**config.mk**
```make
export PLATFORM = ihp-sg13g2
export DESIGN_NAME = contador_programa_flat
export DESIGN_NICKNAME = d
export VERILOG_FILES = /design/src/rtl/contador_programa_if.sv /design/src/rtl/contador_programa.sv /design/src/flat_wrapper.sv
export SDC_FILE = /design/constraint.sdc
export NUM_CORES = 1
export LEC_CHECK = 0
export BUFFER_PORTS_ARGS = -buffer_cell sg13g2_buf_2
export CAP_MARGIN = 20
export CORE_MARGIN = 20
export CORE_UTILIZATION = 40
export DETAILED_ROUTE_END_ITERATION = 16
export GPL_TIMING_DRIVEN = 0
export HOLD_SLACK_MARGIN = 0.12
export PLACE_DENSITY_LB_ADDON = 0.1
export SKIP_CTS_REPAIR_TIMING = 1
export SYNTH_ARGS = -nofsm -noshare
export SYNTH_HDL_FRONTEND = slang
export SYNTH_SLANG_ARGS = --single-unit
```
**constraint.sdc**
```tcl
create_clock -name Clock -period 2.6 [get_ports Clock]
set_clock_uncertainty 0.05 [all_clocks]
set_input_delay 0.39 -clock Clock [delete_from_list [all_inputs] [get_ports Clock]]
set_output_delay 0.39 -clock Clock [all_outputs]
set_load 0.02 [all_outputs]
```
**src/rtl/contador_programa_if.sv**
```systemverilog
// Bus between the program-counter stage and the rest of the core.
// Handshake: there is no valid/ready pair here; Habilita is a plain
// per-cycle advance strobe sampled on every rising edge, and the outputs
// describe the registered PC state seen during the current cycle.
interface contador_programa_if #(
  parameter int LARGURA      = 8,
  parameter int LARGURA_CONT = 16
);
  logic                    Habilita;
  logic                    Desvio;
  logic [LARGURA-1:0]      Deslocamento;
  logic                    Salto;
  logic [LARGURA-1:0]      EnderecoSalto;
  logic                    Parar;
  logic [LARGURA-1:0]      PC;
  logic [LARGURA-1:0]      PCMais1;
  logic                    InstrucaoValida;
  logic                    Parado;
  logic [LARGURA_CONT-1:0] Retiradas;
  logic [1:0]              estado;

  modport master (
    output Habilita, Desvio, Deslocamento, Salto, EnderecoSalto, Parar,
    input  PC, PCMais1, InstrucaoValida, Parado, Retiradas, estado
  );

  modport slave (
    input  Habilita, Desvio, Deslocamento, Salto, EnderecoSalto, Parar,
    output PC, PCMais1, InstrucaoValida, Parado, Retiradas, estado
  );
endinterface

```
**src/rtl/contador_programa.sv**
```systemverilog
// Program-counter stage: holds the fetch address, offers PC+1 to the
// PC-source mux, selects the next PC (sequential / branch / jump), handles
// stall and halt, and keeps a saturating retired-instruction counter.
// The FSM state is exported on bus.estado for observation.
module contador_programa #(
  parameter int               LARGURA      = 8,
  parameter logic [LARGURA-1:0] VETOR_RESET = '0,
  parameter int               LARGURA_CONT = 16
) (
  input logic                Clock,
  input logic                Reset,
  contador_programa_if.slave bus
);

  typedef enum logic [1:0] {
    INICIO  = 2'd0,
    EXECUTA = 2'd1,
    PARADO  = 2'd2
  } estado_t;

  estado_t                 estado;
  logic [LARGURA-1:0]      pc;
  logic [LARGURA-1:0]      pc_mais1;
  logic [LARGURA-1:0]      alvo_desvio;
  logic [LARGURA_CONT-1:0] retiradas;
  logic                    valida;
  logic                    parado;

  // PC+1 and the branch target both wrap naturally at LARGURA bits; adding
  // the offset at full width is the same as sign-extending it.
  assign pc_mais1    = pc + LARGURA'(1);
  assign alvo_desvio = pc_mais1 + bus.Deslocamento;

  // FSM, PC register and retired counter; status outputs are registered
  // alongside the state so they change on the same edge.
  always_ff @(posedge Clock or posedge Reset) begin
    if (Reset) begin
      estado    <= INICIO;
      pc        <= VETOR_RESET;
      retiradas <= '0;
      valida    <= 1'b0;
      parado    <= 1'b0;
    end else begin
      case (estado)
        INICIO: begin
          estado <= EXECUTA;
          valida <= 1'b1;
        end
        EXECUTA: begin
          if (bus.Habilita) begin
            if (retiradas != {LARGURA_CONT{1'b1}}) begin
              retiradas <= retiradas + LARGURA_CONT'(1);
            end
            if (bus.Parar) begin
              estado <= PARADO;
              valida <= 1'b0;
              parado <= 1'b1;
            end else if (bus.Salto) begin
              pc <= bus.EnderecoSalto;
            end else if (bus.Desvio) begin
              pc <= alvo_desvio;
            end else begin
              pc <= pc_mais1;
            end
          end
        end
        PARADO: begin
          valida <= 1'b0;
          parado <= 1'b1;
        end
        default: begin
          estado <= INICIO;
          valida <= 1'b0;
          parado <= 1'b0;
        end
      endcase
    end
  end

  assign bus.PC              = pc;
  assign bus.PCMais1         = pc_mais1;
  assign bus.InstrucaoValida = valida;
  assign bus.Parado          = parado;
  assign bus.Retiradas       = retiradas;
  assign bus.estado          = estado;

endmodule

```
**src/flat_wrapper.sv**
```systemverilog
// flat-port wrapper written by rule: the top's interface ports become plain ports
module contador_programa_flat 
#(
  parameter int               LARGURA      = 8,
  parameter logic [LARGURA-1:0] VETOR_RESET = '0,
  parameter int               LARGURA_CONT = 16
)
  (Clock, Reset, bus_Habilita, bus_Desvio, bus_Deslocamento, bus_Salto, bus_EnderecoSalto, bus_Parar, bus_PC, bus_PCMais1, bus_InstrucaoValida, bus_Parado, bus_Retiradas, bus_estado);
  contador_programa_if #(.LARGURA(LARGURA), .LARGURA_CONT(LARGURA_CONT)) bus_i ();
  input logic Clock;
  input logic Reset;
  input wire logic [$bits(bus_i.Habilita)-1:0] bus_Habilita;
  input wire logic [$bits(bus_i.Desvio)-1:0] bus_Desvio;
  input wire logic [$bits(bus_i.Deslocamento)-1:0] bus_Deslocamento;
  input wire logic [$bits(bus_i.Salto)-1:0] bus_Salto;
  input wire logic [$bits(bus_i.EnderecoSalto)-1:0] bus_EnderecoSalto;
  input wire logic [$bits(bus_i.Parar)-1:0] bus_Parar;
  output wire logic [$bits(bus_i.PC)-1:0] bus_PC;
  output wire logic [$bits(bus_i.PCMais1)-1:0] bus_PCMais1;
  output wire logic [$bits(bus_i.InstrucaoValida)-1:0] bus_InstrucaoValida;
  output wire logic [$bits(bus_i.Parado)-1:0] bus_Parado;
  output wire logic [$bits(bus_i.Retiradas)-1:0] bus_Retiradas;
  output wire logic [$bits(bus_i.estado)-1:0] bus_estado;
  assign bus_i.Habilita = bus_Habilita;
  assign bus_i.Desvio = bus_Desvio;
  assign bus_i.Deslocamento = bus_Deslocamento;
  assign bus_i.Salto = bus_Salto;
  assign bus_i.EnderecoSalto = bus_EnderecoSalto;
  assign bus_i.Parar = bus_Parar;
  assign bus_PC = bus_i.PC;
  assign bus_PCMais1 = bus_i.PCMais1;
  assign bus_InstrucaoValida = bus_i.InstrucaoValida;
  assign bus_Parado = bus_i.Parado;
  assign bus_Retiradas = bus_i.Retiradas;
  assign bus_estado = bus_i.estado;
  contador_programa #(.LARGURA(LARGURA), .VETOR_RESET(VETOR_RESET), .LARGURA_CONT(LARGURA_CONT)) u_core (.Clock(Clock), .Reset(Reset), .bus(bus_i));
endmodule
```
# ---- Word level (Yosys, flattened, before mapping)
# Cells that the tools add are included.
dict set report word_totals {
  ff_bits 28
  input_bits 22
  output_inout_bits 36
  elab_cells 33
}
dict set report classes {
  addsub 3
  n_eq_ne 5
  muxes 11
  n_bitwise 3
  n_reduce_logical 6
}
# operator count
set op_table {}
lappend op_table {{adder 16 x 1 -> 16 bit, second input constant} 1}
lappend op_table {{two-way mux 8 bit} 2}
lappend op_table {{!= test 16 bit, second input constant} 1}
lappend op_table {{AND reduction 3 bit} 4}
lappend op_table {{adder 8 x 1 -> 8 bit, second input constant} 1}
lappend op_table {{adder 8 bit} 1}
lappend op_table {{case mux 2 bit (3 select lines)} 1}
lappend op_table {{two-way mux 1 bit} 4}
lappend op_table {{two-way mux 2 bit} 2}
lappend op_table {{!= test 2 bit, second input constant} 2}
lappend op_table {{inverter 1 bit} 3}
lappend op_table {{case mux 1 bit (3 select lines)} 1}
lappend op_table {{equality test 2 x 1 -> 1 bit, second input constant} 1}
lappend op_table {{equality test 2 bit, second input constant} 1}
lappend op_table {{zero test 2 bit} 1}
lappend op_table {{case mux 1 bit (2 select lines)} 1}
lappend op_table {{AND reduction 2 bit} 1}

# ---- Longest topological paths before layout
# Gate-level depths: netlist of run 1.
dict set report logic_depth {
  word_depth 4
  mapped_depth 10
  mapped_depth_nobuf 8
}

# ---- Least setup slack after synthesis of run 1
# OpenSTA, ideal clock, no wires.
dict set report synth_timing {
  path_kind {in2reg}
  from {input bus_Deslocamento[2]}
  to {register u_core.pc[7] (netlist: u_core.bus.PC[7])}
  setup_ps 124
  arrival_time_ps 1495
  required_ps 2426
  setup_slack_ps 931
  cell_stages 8
  path_buffers 0
  path_cell_list {inv_1 -> o21ai_1 -> a22oi_1 -> or3_1 -> a221oi_1 -> mux2_1 -> xor2_1 -> a21oi_1}
}
dict set report synth_between {
  elab_chain_cells 3
}
# element line
set synth_lines {}
lappend synth_lines {{start, declared} flat_wrapper.sv:14} ;# input wire logic [$bits(bus_i.Deslocamento)-1:0] bus_Deslocamento;
lappend synth_lines {{adder 8 bit} contador_programa.sv:32} ;# assign alvo_desvio = pc_mais1 + bus.Deslocamento;
lappend synth_lines {{two-way mux 8 bit} contador_programa.sv:60} ;# end else if (bus.Desvio) begin
lappend synth_lines {{two-way mux 8 bit} contador_programa.sv:58} ;# end else if (bus.Salto) begin
lappend synth_lines {{end signal, assigned} contador_programa.sv:59} ;# pc <= bus.EnderecoSalto;
lappend synth_lines {{end signal, assigned} contador_programa.sv:61} ;# pc <= alvo_desvio;
lappend synth_lines {{end signal, assigned} contador_programa.sv:63} ;# pc <= pc_mais1;
lappend synth_lines {{end, declared} contador_programa.sv:22} ;# logic [LARGURA-1:0] pc;
# No other way between the ends.
# A chain may end at the register's enable or synchronous reset.

# ---- Worst setup path after layout of run 1
dict set report layout_timing {
  from {register u_core.pc[3] (netlist: u_core.bus.PC[3])}
  to {output bus_PCMais1[7]}
}
dict set report layout_between {
  elab_chain_cells 1
}
# element line
set layout_lines {}
lappend layout_lines {{adder 8 x 1 -> 8 bit} contador_programa.sv:31} ;# assign pc_mais1 = pc + LARGURA'(1);
lappend layout_lines {{end, declared} flat_wrapper.sv:19} ;# output wire logic [$bits(bus_i.PCMais1)-1:0] bus_PCMais1;
# No other way between the ends.

==> impl_metrics.py, run 1 <==
metrics = {
    "worst_setup_path": {
        "cp.arrival_ns": 1.51,
        "cp-start-kind": "flip-flop",
        "end_kind": "primary output",
        "slowest_delay_ns": 0.24,
        "critPathSlowestCell": "dfrbpq_1",
        "worstPathCellList": "and4_1 > buf_1 > nand2_1 > nor2_1 > nand2_1 > xnor2_1 > buf_2",
        "path_class": "flip-flop to primary output",
        "path_delay_family": "simple AND/OR/NAND/NOR gates",
        "cp.required_ns": 2.16,
        "critical_path_buf_inv_count": 2,
        "worst-r2r-setup-slack_ns": 0.72,
        "crit_fanout": 7,
        "crit_top_cell": "nand2_1",
    },
    "synth": {
        "yosys_warnings": 1,
        "syn-cell-area_um2": 3420,
        "yosys.area_share.simple": 0.254,
        "ys_ff_latch": 28,
        "synthDistinctLibCells": 31,
        "synth_area_per_cell_um2": 14.5,
        "synth_most_common_cell": "dfrbpq_1",
        "synth_fp_nets": 258,
        "synth-xor-area-share": 0.0977,
        "synth_top_area_frac": 0.401,
        "yosys-top-cells-count": "dfrbpq_1 (28), nand2_1 (23), nor2_1 (19)",
        "synthTopCellsByArea": "dfrbpq_1 (40%), xnor2_1 (6.8%), nand2_1 (4.9%)",
        "synth_comb_area_leader": "simple AND/OR/NAND/NOR gates",
        "synth_mux_area_frac": 0.0212,
        "syn_inst": 236,
        "ys_dominant_reg_cell": "dfrbpq_1",
        "yosysTopAreaCell": "dfrbpq_1",
        "synth_compound_area_frac": 0.171,
        "ys_seq_area_frac": 0.401,
    },
    "place": {
        "io_buffers": 56,
        "gp_congestion": 0.525,
        "dpl.hpwl_um": 5800,
    },
    "power_and_ir_drop": {
        "seqPwrFrac": 0.480,
        "power_mw": 1.77,
        "p_switching_mw": 0.601,
        "swShare": 0.340,
        "comb_power_share": 0.431,
        "p_int_mw": 1.16,
        "p_leak_nw": 262,
        "p_clk_frac": 0.089,
        "vdd_ir_drop_max_mv": 5.24,
        "power_density_nw_per_um2": 430,
    },
    "cts": {
        "cts_made_buffers": 5,
        "cts_buffer_depth": 2,
        "clockRootBuffer": "buf_4",
        "insertion_delay_ns": 0.19,
        "clk_pin_slew_worst_paths_ns": 0.05,
        "cts_tree": "built",
        "cts.htree.levels": 2,
        "clkSinkCount": 28,
    },
    "die": {
        "core_um2": 8010,
        "io_pins": 58,
        "initial_core_util": 0.427,
        "die_w_um": 132,
        "die-area_um2": 17500,
        "rows": 23,
        "tap-cell-count": 0,
        "die_h_um": 132,
    },
    "sta": {
        "period_minus_slack_ns": 1.95,
        "max_freq_ghz": 0.513,
        "finalSetupViolations": 0,
        "final-hold-violation-count": 0,
        "drv_fanout": 0,
        "relSlewSlack": 0.863,
        "fin_tns_setup_ns": 0,
        "tightestPinTransition_ns": 0.343,
        "rsz0062_at_grt": "no",
        "drv_slew": 0,
        "fin_crit_sh": 0.749,
    },
    "flow_run": {
        "cap_violations": 0,
    },
    "grt": {
        "grt_usage": 0.0563,
        "grt_pass1_wl_um": 11300,
        "antenna_found_initial": 0,
        "overflow": 0,
        "grt_pass1_vias": 1872,
        "grt_max_degree": 9,
    },
    "drt": {
        "vias": 1763,
        "drt_iter0_markers": 70,
        "drc": 0,
        "viasPerCell": 5.65,
        "first_pass_iters": 4,
        "wl_um": 7110,
        "ant_nets": 0,
        "wl_per_cell_um": 22.8,
    },
    "final_layout": {
        "multi_input_area_um2": 1860,
        "nets": 336,
        "syn_to_final_growth_pct": 20.2,
        "layout.area.seq_um2": 1370,
        "nFillCells": 491,
        "final_layout_size_suffix_gt1_frac": 0.215,
        "antennaDiodeCount": 0,
    },
    "worst_hold_path": {
        "min_path_type": "flip-flop to flip-flop",
    },
    "run_status": {
        "status": "complete, no violations",
    },
}
==> final timing paths <==
| check | from | to | depth (start not counted) |
|---|---|---|---|
| setup / recovery | u_core.bus.PC[3] | bus_PCMais1[7] | 7 |
| setup reg to reg | u_core.bus.PC[1] | u_core.bus.PC[7] | 11 |
| max in group asynchronous | Reset | u_core.bus.PC[1] | 4 |
| hold reg to reg | u_core.bus.Parado | u_core.bus.Parado | 2 |
| min in group asynchronous | Reset | u_core.bus.Retiradas[8] | 4 |
| hold / removal | u_core.bus.Parado | u_core.bus.Parado | 2 |
==> routing by layer <==
metal / GRT usage / share of wire / wire, um / vias to the layer above
Metal5: 0 / 0 / 0 / -
Metal3: 0.0996 / 0.49 / 3500 / 11
Metal1: - / - / - / 995
Metal4: 0 / 0.0077 / 55 / 0
Metal2: 0.129 / 0.50 / 3550 / 757
==> kinds of logic (layout without fill, tap and decap cells) <==
family / count (synthesis) / in the layout
AND/OR/NAND/NOR: 98 / 98
AO/OA/AOI/OAI: 57 / 57
flip-flops: 28 / 28
buffers and inverters: 26 / 102
XOR/XNOR: 23 / 23
multiplexers: 4 / 4
==> tightest hold or removal path: stages, from the launching register on <==
cell and delay (ns):
dfrbpq_1 0.18, inv_1 0.03, a22oi_1 0.05
==> flip-flops by register name, indices dropped and copies added, names as in the netlist <==
register                    cells
u_core.bus.InstrucaoValida      1
u_core.bus.PC                   8
u_core.bus.Parado               1
u_core.bus.Retiradas           16
u_core.bus.estado               2
==> per-stage QoR <==
stage          instances  setup WS [ns]  utilization  area [um2]  hold slack [ns]
4_1_cts              312          0.638        0.513        4110            0.247
2_1_floorplan        236          0.931            -        3420            0.276
6_report             312          0.652        0.513        4110            0.242
3_5_place_dp         307          0.669        0.504        4040            0.229
5_1_grt              312          0.494        0.513        4110            0.258
3_3_place_gp         292          0.654        0.490        3930            0.232
==> power groups by stage <==
stage	Combinational [mW]	Clock, mW	Sequential [mW]
finish	0.761	0.157	0.847
CTS	0.775	0.163	0.850
global placement	0.742	0	0.867
detailed placement	0.773	0	0.858
global route	0.850	0.177	0.861
floorplan	0.430	0	0.920
==> cell usage in the layout (no fill, tap or decap), types with 7 or more instances in the layout <==
cell type  instances
nand2_1           23
nand3_1           15
nor2_1            19
xnor2_1           16
dfrbpq_1          28
buf_2             58
buf_1             22
a21oi_1           16
inv_1             15
o21ai_1           18
xor2_1             7
a22oi_1           13
==> final cells by class <==
type / instances / area share
Clock buffer: 5 / 0.0177
Multi-Input combinational cell: 182 / 0.452
Buffer: 11 / 0.0261
Inverter: 15 / 0.0199
Sequential cell: 28 / 0.334
Timing Repair Buffer: 71 / 0.150
No activity file was read; power rests on OpenSTA's default activity.
==> run 2: changes to the inputs <==
Clock period 2.6 ns to 1.9 ns, I/O delays scaled along.
==> impl_metrics.py, run 2 (synthesis gave the netlist of run 1 again) <==
metrics = {
    "worst_hold_path": {
        "min_path_type": "primary input to flip-flop",
    },
    "sta": {
        "period_minus_slack_ns": 1.75,
        "tightestPinTransition_ns": 0.343,
        "setup_ws_ns": 0.151,
        "finalSetupViolations": 0,
        "drv_slew": 0,
        "max_freq_ghz": 0.572,
        "drv_fanout": 0,
        "relSlewSlack": 0.863,
        "hold_slack_ns": 0.233,
        "final-hold-violation-count": 0,
        "fin_crit_sh": 0.921,
    },
    "final_layout": {
        "final_cell_mix": "buf_2 (60), dfrbpq_1 (26), buf_1 (23)",
        "stdcell_count": 316,
        "largest_reg_flops": 16,
        "layout_commonest_cell": "buf_2",
        "nets": 340,
        "antennaDiodeCount": 0,
        "syn_to_final_growth_pct": 21.7,
        "final_layout_size_suffix_gt1_frac": 0.234,
        "final_util": 0.519,
    },
    "cts": {
        "cts_tree": "built",
        "clockRootBuffer": "buf_4",
        "cts.htree.levels": 2,
        "cts_buffer_depth": 2,
        "clkSinkCount": 28,
        "insertion_delay_ns": 0.19,
        "cts_made_buffers": 5,
        "clk_pin_slew_worst_paths_ns": 0.05,
    },
    "die": {
        "die_w_um": 132,
        "core_um2": 8010,
        "die_h_um": 132,
        "die-area_um2": 17500,
        "initial_core_util": 0.427,
        "tap-cell-count": 0,
        "io_pins": 58,
        "rows": 23,
    },
    "worst_setup_path": {
        "worst-r2r-setup-slack_ns": 0.15,
        "end_kind": "flip-flop",
        "cp.required_ns": 1.92,
        "crit_fanout": 8,
        "cp-start-kind": "flip-flop",
        "cp.arrival_ns": 1.77,
        "path_class": "flip-flop to flip-flop",
    },
    "grt": {
        "overflow": 0,
        "grt_usage": 0.0563,
        "grt_pass1_wl_um": 11300,
        "grt_max_degree": 9,
        "antenna_found_initial": 0,
        "grt_pass1_vias": 1872,
    },
    "drt": {
        "drc": 0,
        "vias": 1797,
        "first_pass_iters": 4,
        "ant_nets": 0,
        "drt_iter0_markers": 62,
        "wl_um": 7150,
        "viasPerCell": 5.69,
        "wl_per_cell_um": 22.6,
    },
    "power_and_ir_drop": {
        "vdd_ir_drop_max_mv": 7.26,
        "power_density_nw_per_um2": 592,
        "p_leak_nw": 259,
    },
    "place": {
        "dpl.hpwl_um": 5800,
        "io_buffers": 56,
        "placed_cells": 307,
        "dp_slack_ns": 0.0466,
        "gp_congestion": 0.525,
    },
    "flow_run": {
        "cap_violations": 0,
    },
    "run_status": {
        "status": "complete, no violations",
    },
}
-- run 2: worst max-delay path: stages, from the launching register on --
cell	delay, ns
dfrbpq_2	0.22
buf_8	0.08
buf_2	0.11
a21oi_1	0.05
a221oi_1	0.14
buf_2	0.14
a22oi_1	0.09
or3_1	0.20
a221oi_1	0.16
mux2_1	0.21
xor2_1	0.11
a21oi_1	0.08
-- run 2: through the flow --
step / instance area (um2) / total power, mW / setup TNS [ns]
after floorplan: 3420 / 1.85 / 0
after global placement: 3930 / 2.20 / 0
after detailed placement: 4040 / 2.23 / 0
after CTS: 4110 / 2.45 / 0
after global routing: 4160 / 2.63 / -0.00194
final: 4160 / 2.46 / 0
-- run 2: final timing paths --
check	end	from	cells past startpoint
max	u_core.bus.PC[7]	u_core.bus.PC[1]	11
min	u_core.bus.PC[6]	bus_EnderecoSalto[6]	3
max reg2reg	u_core.bus.PC[7]	u_core.bus.PC[1]	11
min reg2reg	u_core.bus.Parado	u_core.bus.Parado	2
max in group asynchronous	u_core.bus.PC[3]	Reset	4
min in group asynchronous	u_core.bus.Retiradas[8]	Reset	4
-- run 2: final cells by class --
type / instances / area (um2)
plain buffers: 11 / 107
clock buffers: 5 / 72.6
fillers: 494 / 3850
inverters: 15 / 81.6
multi-input cells: 182 / 1870
flip-flops and latches: 28 / 1380
repair buffers: 75 / 657
-- run 2: report_power, final --
group | switching [mW] | internal (mW)
clock network | 0.118 | 0.0974
logic | 0.601 | 0.480
registers | 0.116 | 1.05
total | 0.834 | 1.63
-- run 2: layer usage --
metal,part of all wire,track usage,wire length [um],vias up
Metal1,-,-,-,1002
Metal4,0.0039,0,28,0
Metal2,0.50,0.129,3610,785
Metal3,0.49,0.0996,3510,10
Metal5,0,0,0,-
==> run 3: changes to the inputs <==
Settings changed: BUFFER_PORTS_ARGS -buffer_cell sg13g2_buf_2 to -buffer_cell sg13g2_buf_4, CORE_ASPECT_RATIO set to 0.9, CORE_UTILIZATION 40 to 54.
==> impl_metrics.py, run 3 (synthesis gave the netlist of run 1 again) <==
metrics = {
    "die": {
        "tap-cell-count": 0,
        "die_w_um": 124,
        "die-area_um2": 14300,
        "rows": 19,
        "initial_core_util": 0.570,
        "die_h_um": 115,
        "io_pins": 58,
        "core_um2": 6000,
    },
    "final_layout": {
        "nets": 336,
        "stdcell_count": 312,
        "final_cell_mix": "buf_4 (62), dfrbpq_1 (28), nand2_1 (22)",
        "layout_commonest_cell": "buf_4",
        "final_util": 0.739,
        "antennaDiodeCount": 0,
        "finish.instance_area_um2": 4430,
        "nFillCells": 284,
        "final_layout_size_suffix_gt1_frac": 0.228,
        "largest_reg_flops": 16,
        "layout.area.seq_um2": 1370,
        "multi_input_area_um2": 1870,
        "syn_to_final_growth_pct": 29.6,
    },
    "worst_hold_path": {
        "min_path_type": "primary input to flip-flop",
    },
    "cts": {
        "clk_pin_slew_worst_paths_ns": 0.05,
        "cts_made_buffers": 5,
        "insertion_delay_ns": 0.19,
        "cts.htree.levels": 2,
        "cts_tree": "built",
        "cts_buffer_depth": 2,
        "clockRootBuffer": "buf_4",
        "clkSinkCount": 28,
    },
    "worst_setup_path": {
        "critPathSlowestCell": "mux2_1",
        "critical_path_buf_inv_count": 3,
        "end_kind": "flip-flop",
        "worstPathCellList": "buf_2 > and3_1 > buf_4 > a221oi_1 > buf_2 > a22oi_1 > or3_1 > a221oi_1 > mux2_1 > xor2_1 > a21oi_1",
        "crit_fanout": 8,
        "path_delay_family": "compound AO/OA/AOI/OAI gates",
        "path_class": "flip-flop to flip-flop",
        "cp-start-kind": "flip-flop",
        "slowest_delay_ns": 0.21,
        "cp.arrival_ns": 1.79,
        "cp.required_ns": 1.92,
    },
    "place": {
        "dpl.hpwl_um": 5740,
        "io_buffers": 56,
        "placed_cells": 307,
        "gp_congestion": 0.548,
        "dpl_cell_area_um2": 4340,
    },
    "sta": {
        "tightestPinTransition_ns": 0.331,
        "drv_slew": 0,
        "max_freq_ghz": 0.562,
        "rsz0062_at_grt": "yes",
        "hold_slack_ns": 0.247,
        "final-hold-violation-count": 0,
        "drv_fanout": 0,
        "fin_crit_sh": 0.936,
        "fin_tns_setup_ns": 0,
        "finalSetupViolations": 0,
        "relSlewSlack": 0.868,
        "period_minus_slack_ns": 1.78,
    },
    "run_status": {
        "status": "complete, no violations",
    },
    "drt": {
        "ant_nets": 0,
        "drt_iter0_markers": 89,
        "drc": 0,
        "first_pass_iters": 4,
        "vias": 1837,
        "viasPerCell": 5.89,
        "wl_per_cell_um": 22.0,
        "wl_um": 6850,
    },
    "power_and_ir_drop": {
        "power_density_nw_per_um2": 579,
        "p_leak_nw": 129,
        "vdd_ir_drop_max_mv": 7.17,
    },
    "grt": {
        "grt_pass1_wl_um": 11400,
        "grt_max_degree": 9,
        "overflow": 0,
        "antenna_found_initial": 0,
        "grt_usage": 0.0670,
        "grt_pass1_vias": 1843,
    },
    "flow_run": {
        "cap_violations": 0,
    },
}
-- run 3: cell count changes in the layout (fill, tap and decap cells not counted) --
cell      delta
buf_2       -56
buf_4       +55
buf_1        -3
dfrbpq_1     +2
dfrbpq_2     -2
nor2_1       +1
nor2_2       -1
nor4_1       -1
nor4_2       +1
-- run 3: worst paths after layout --
path,slack (ns),from,cells past startpoint,end
max,0.12,u_core.bus.PC[2],11,u_core.bus.PC[7]
min,0.25,bus_EnderecoSalto[4],3,u_core.bus.PC[4]
max reg2reg,0.12,u_core.bus.PC[2],11,u_core.bus.PC[7]
min reg2reg,0.25,u_core.bus.Retiradas[3],1,u_core.bus.Retiradas[3]
max in group asynchronous,1.17,Reset,4,u_core.bus.PC[1]
min in group asynchronous,0.53,Reset,4,u_core.bus.Retiradas[14]
-- run 3: cell type report --
cell class	count	area share
buffer	11	0.0242
clock buffer	5	0.0164
inverter	15	0.0184
multi-input combinational	182	0.423
sequential	28	0.310
timing repair buffer	71	0.209
-- run 3: tightest hold or removal path, delay by kind of cell --
family,cells,cell delay (ns)
AND/OR/NAND/NOR,2,0.11
buffers and inverters,1,0.06
-- run 3: power by group --
part           switching, mW  internal (mW)
clock network          0.110         0.0972
registers              0.124           1.04
logic                  0.605          0.586
total                  0.839           1.73
-- run 3: per-layer routing --
layer / global-route usage / vias to the layer above / wire length [um]
Metal5: 0 / - / 0
Metal4: 0 / 0 / 84
Metal3: 0.116 / 32 / 3360
Metal2: 0.157 / 806 / 3410
Metal1: - / 999 / -
-- run 3: metrics by stage --
| step | setup slack (ns) | power, mW |
|---|---|---|
| floorplan | 0.283 | 1.85 |
| global placement | 0.101 | 2.32 |
| detailed placement | 0.0817 | 2.37 |
| CTS | 0.0682 | 2.57 |
| global route | -0.0110 | 2.72 |
| finish | 0.122 | 2.57 |
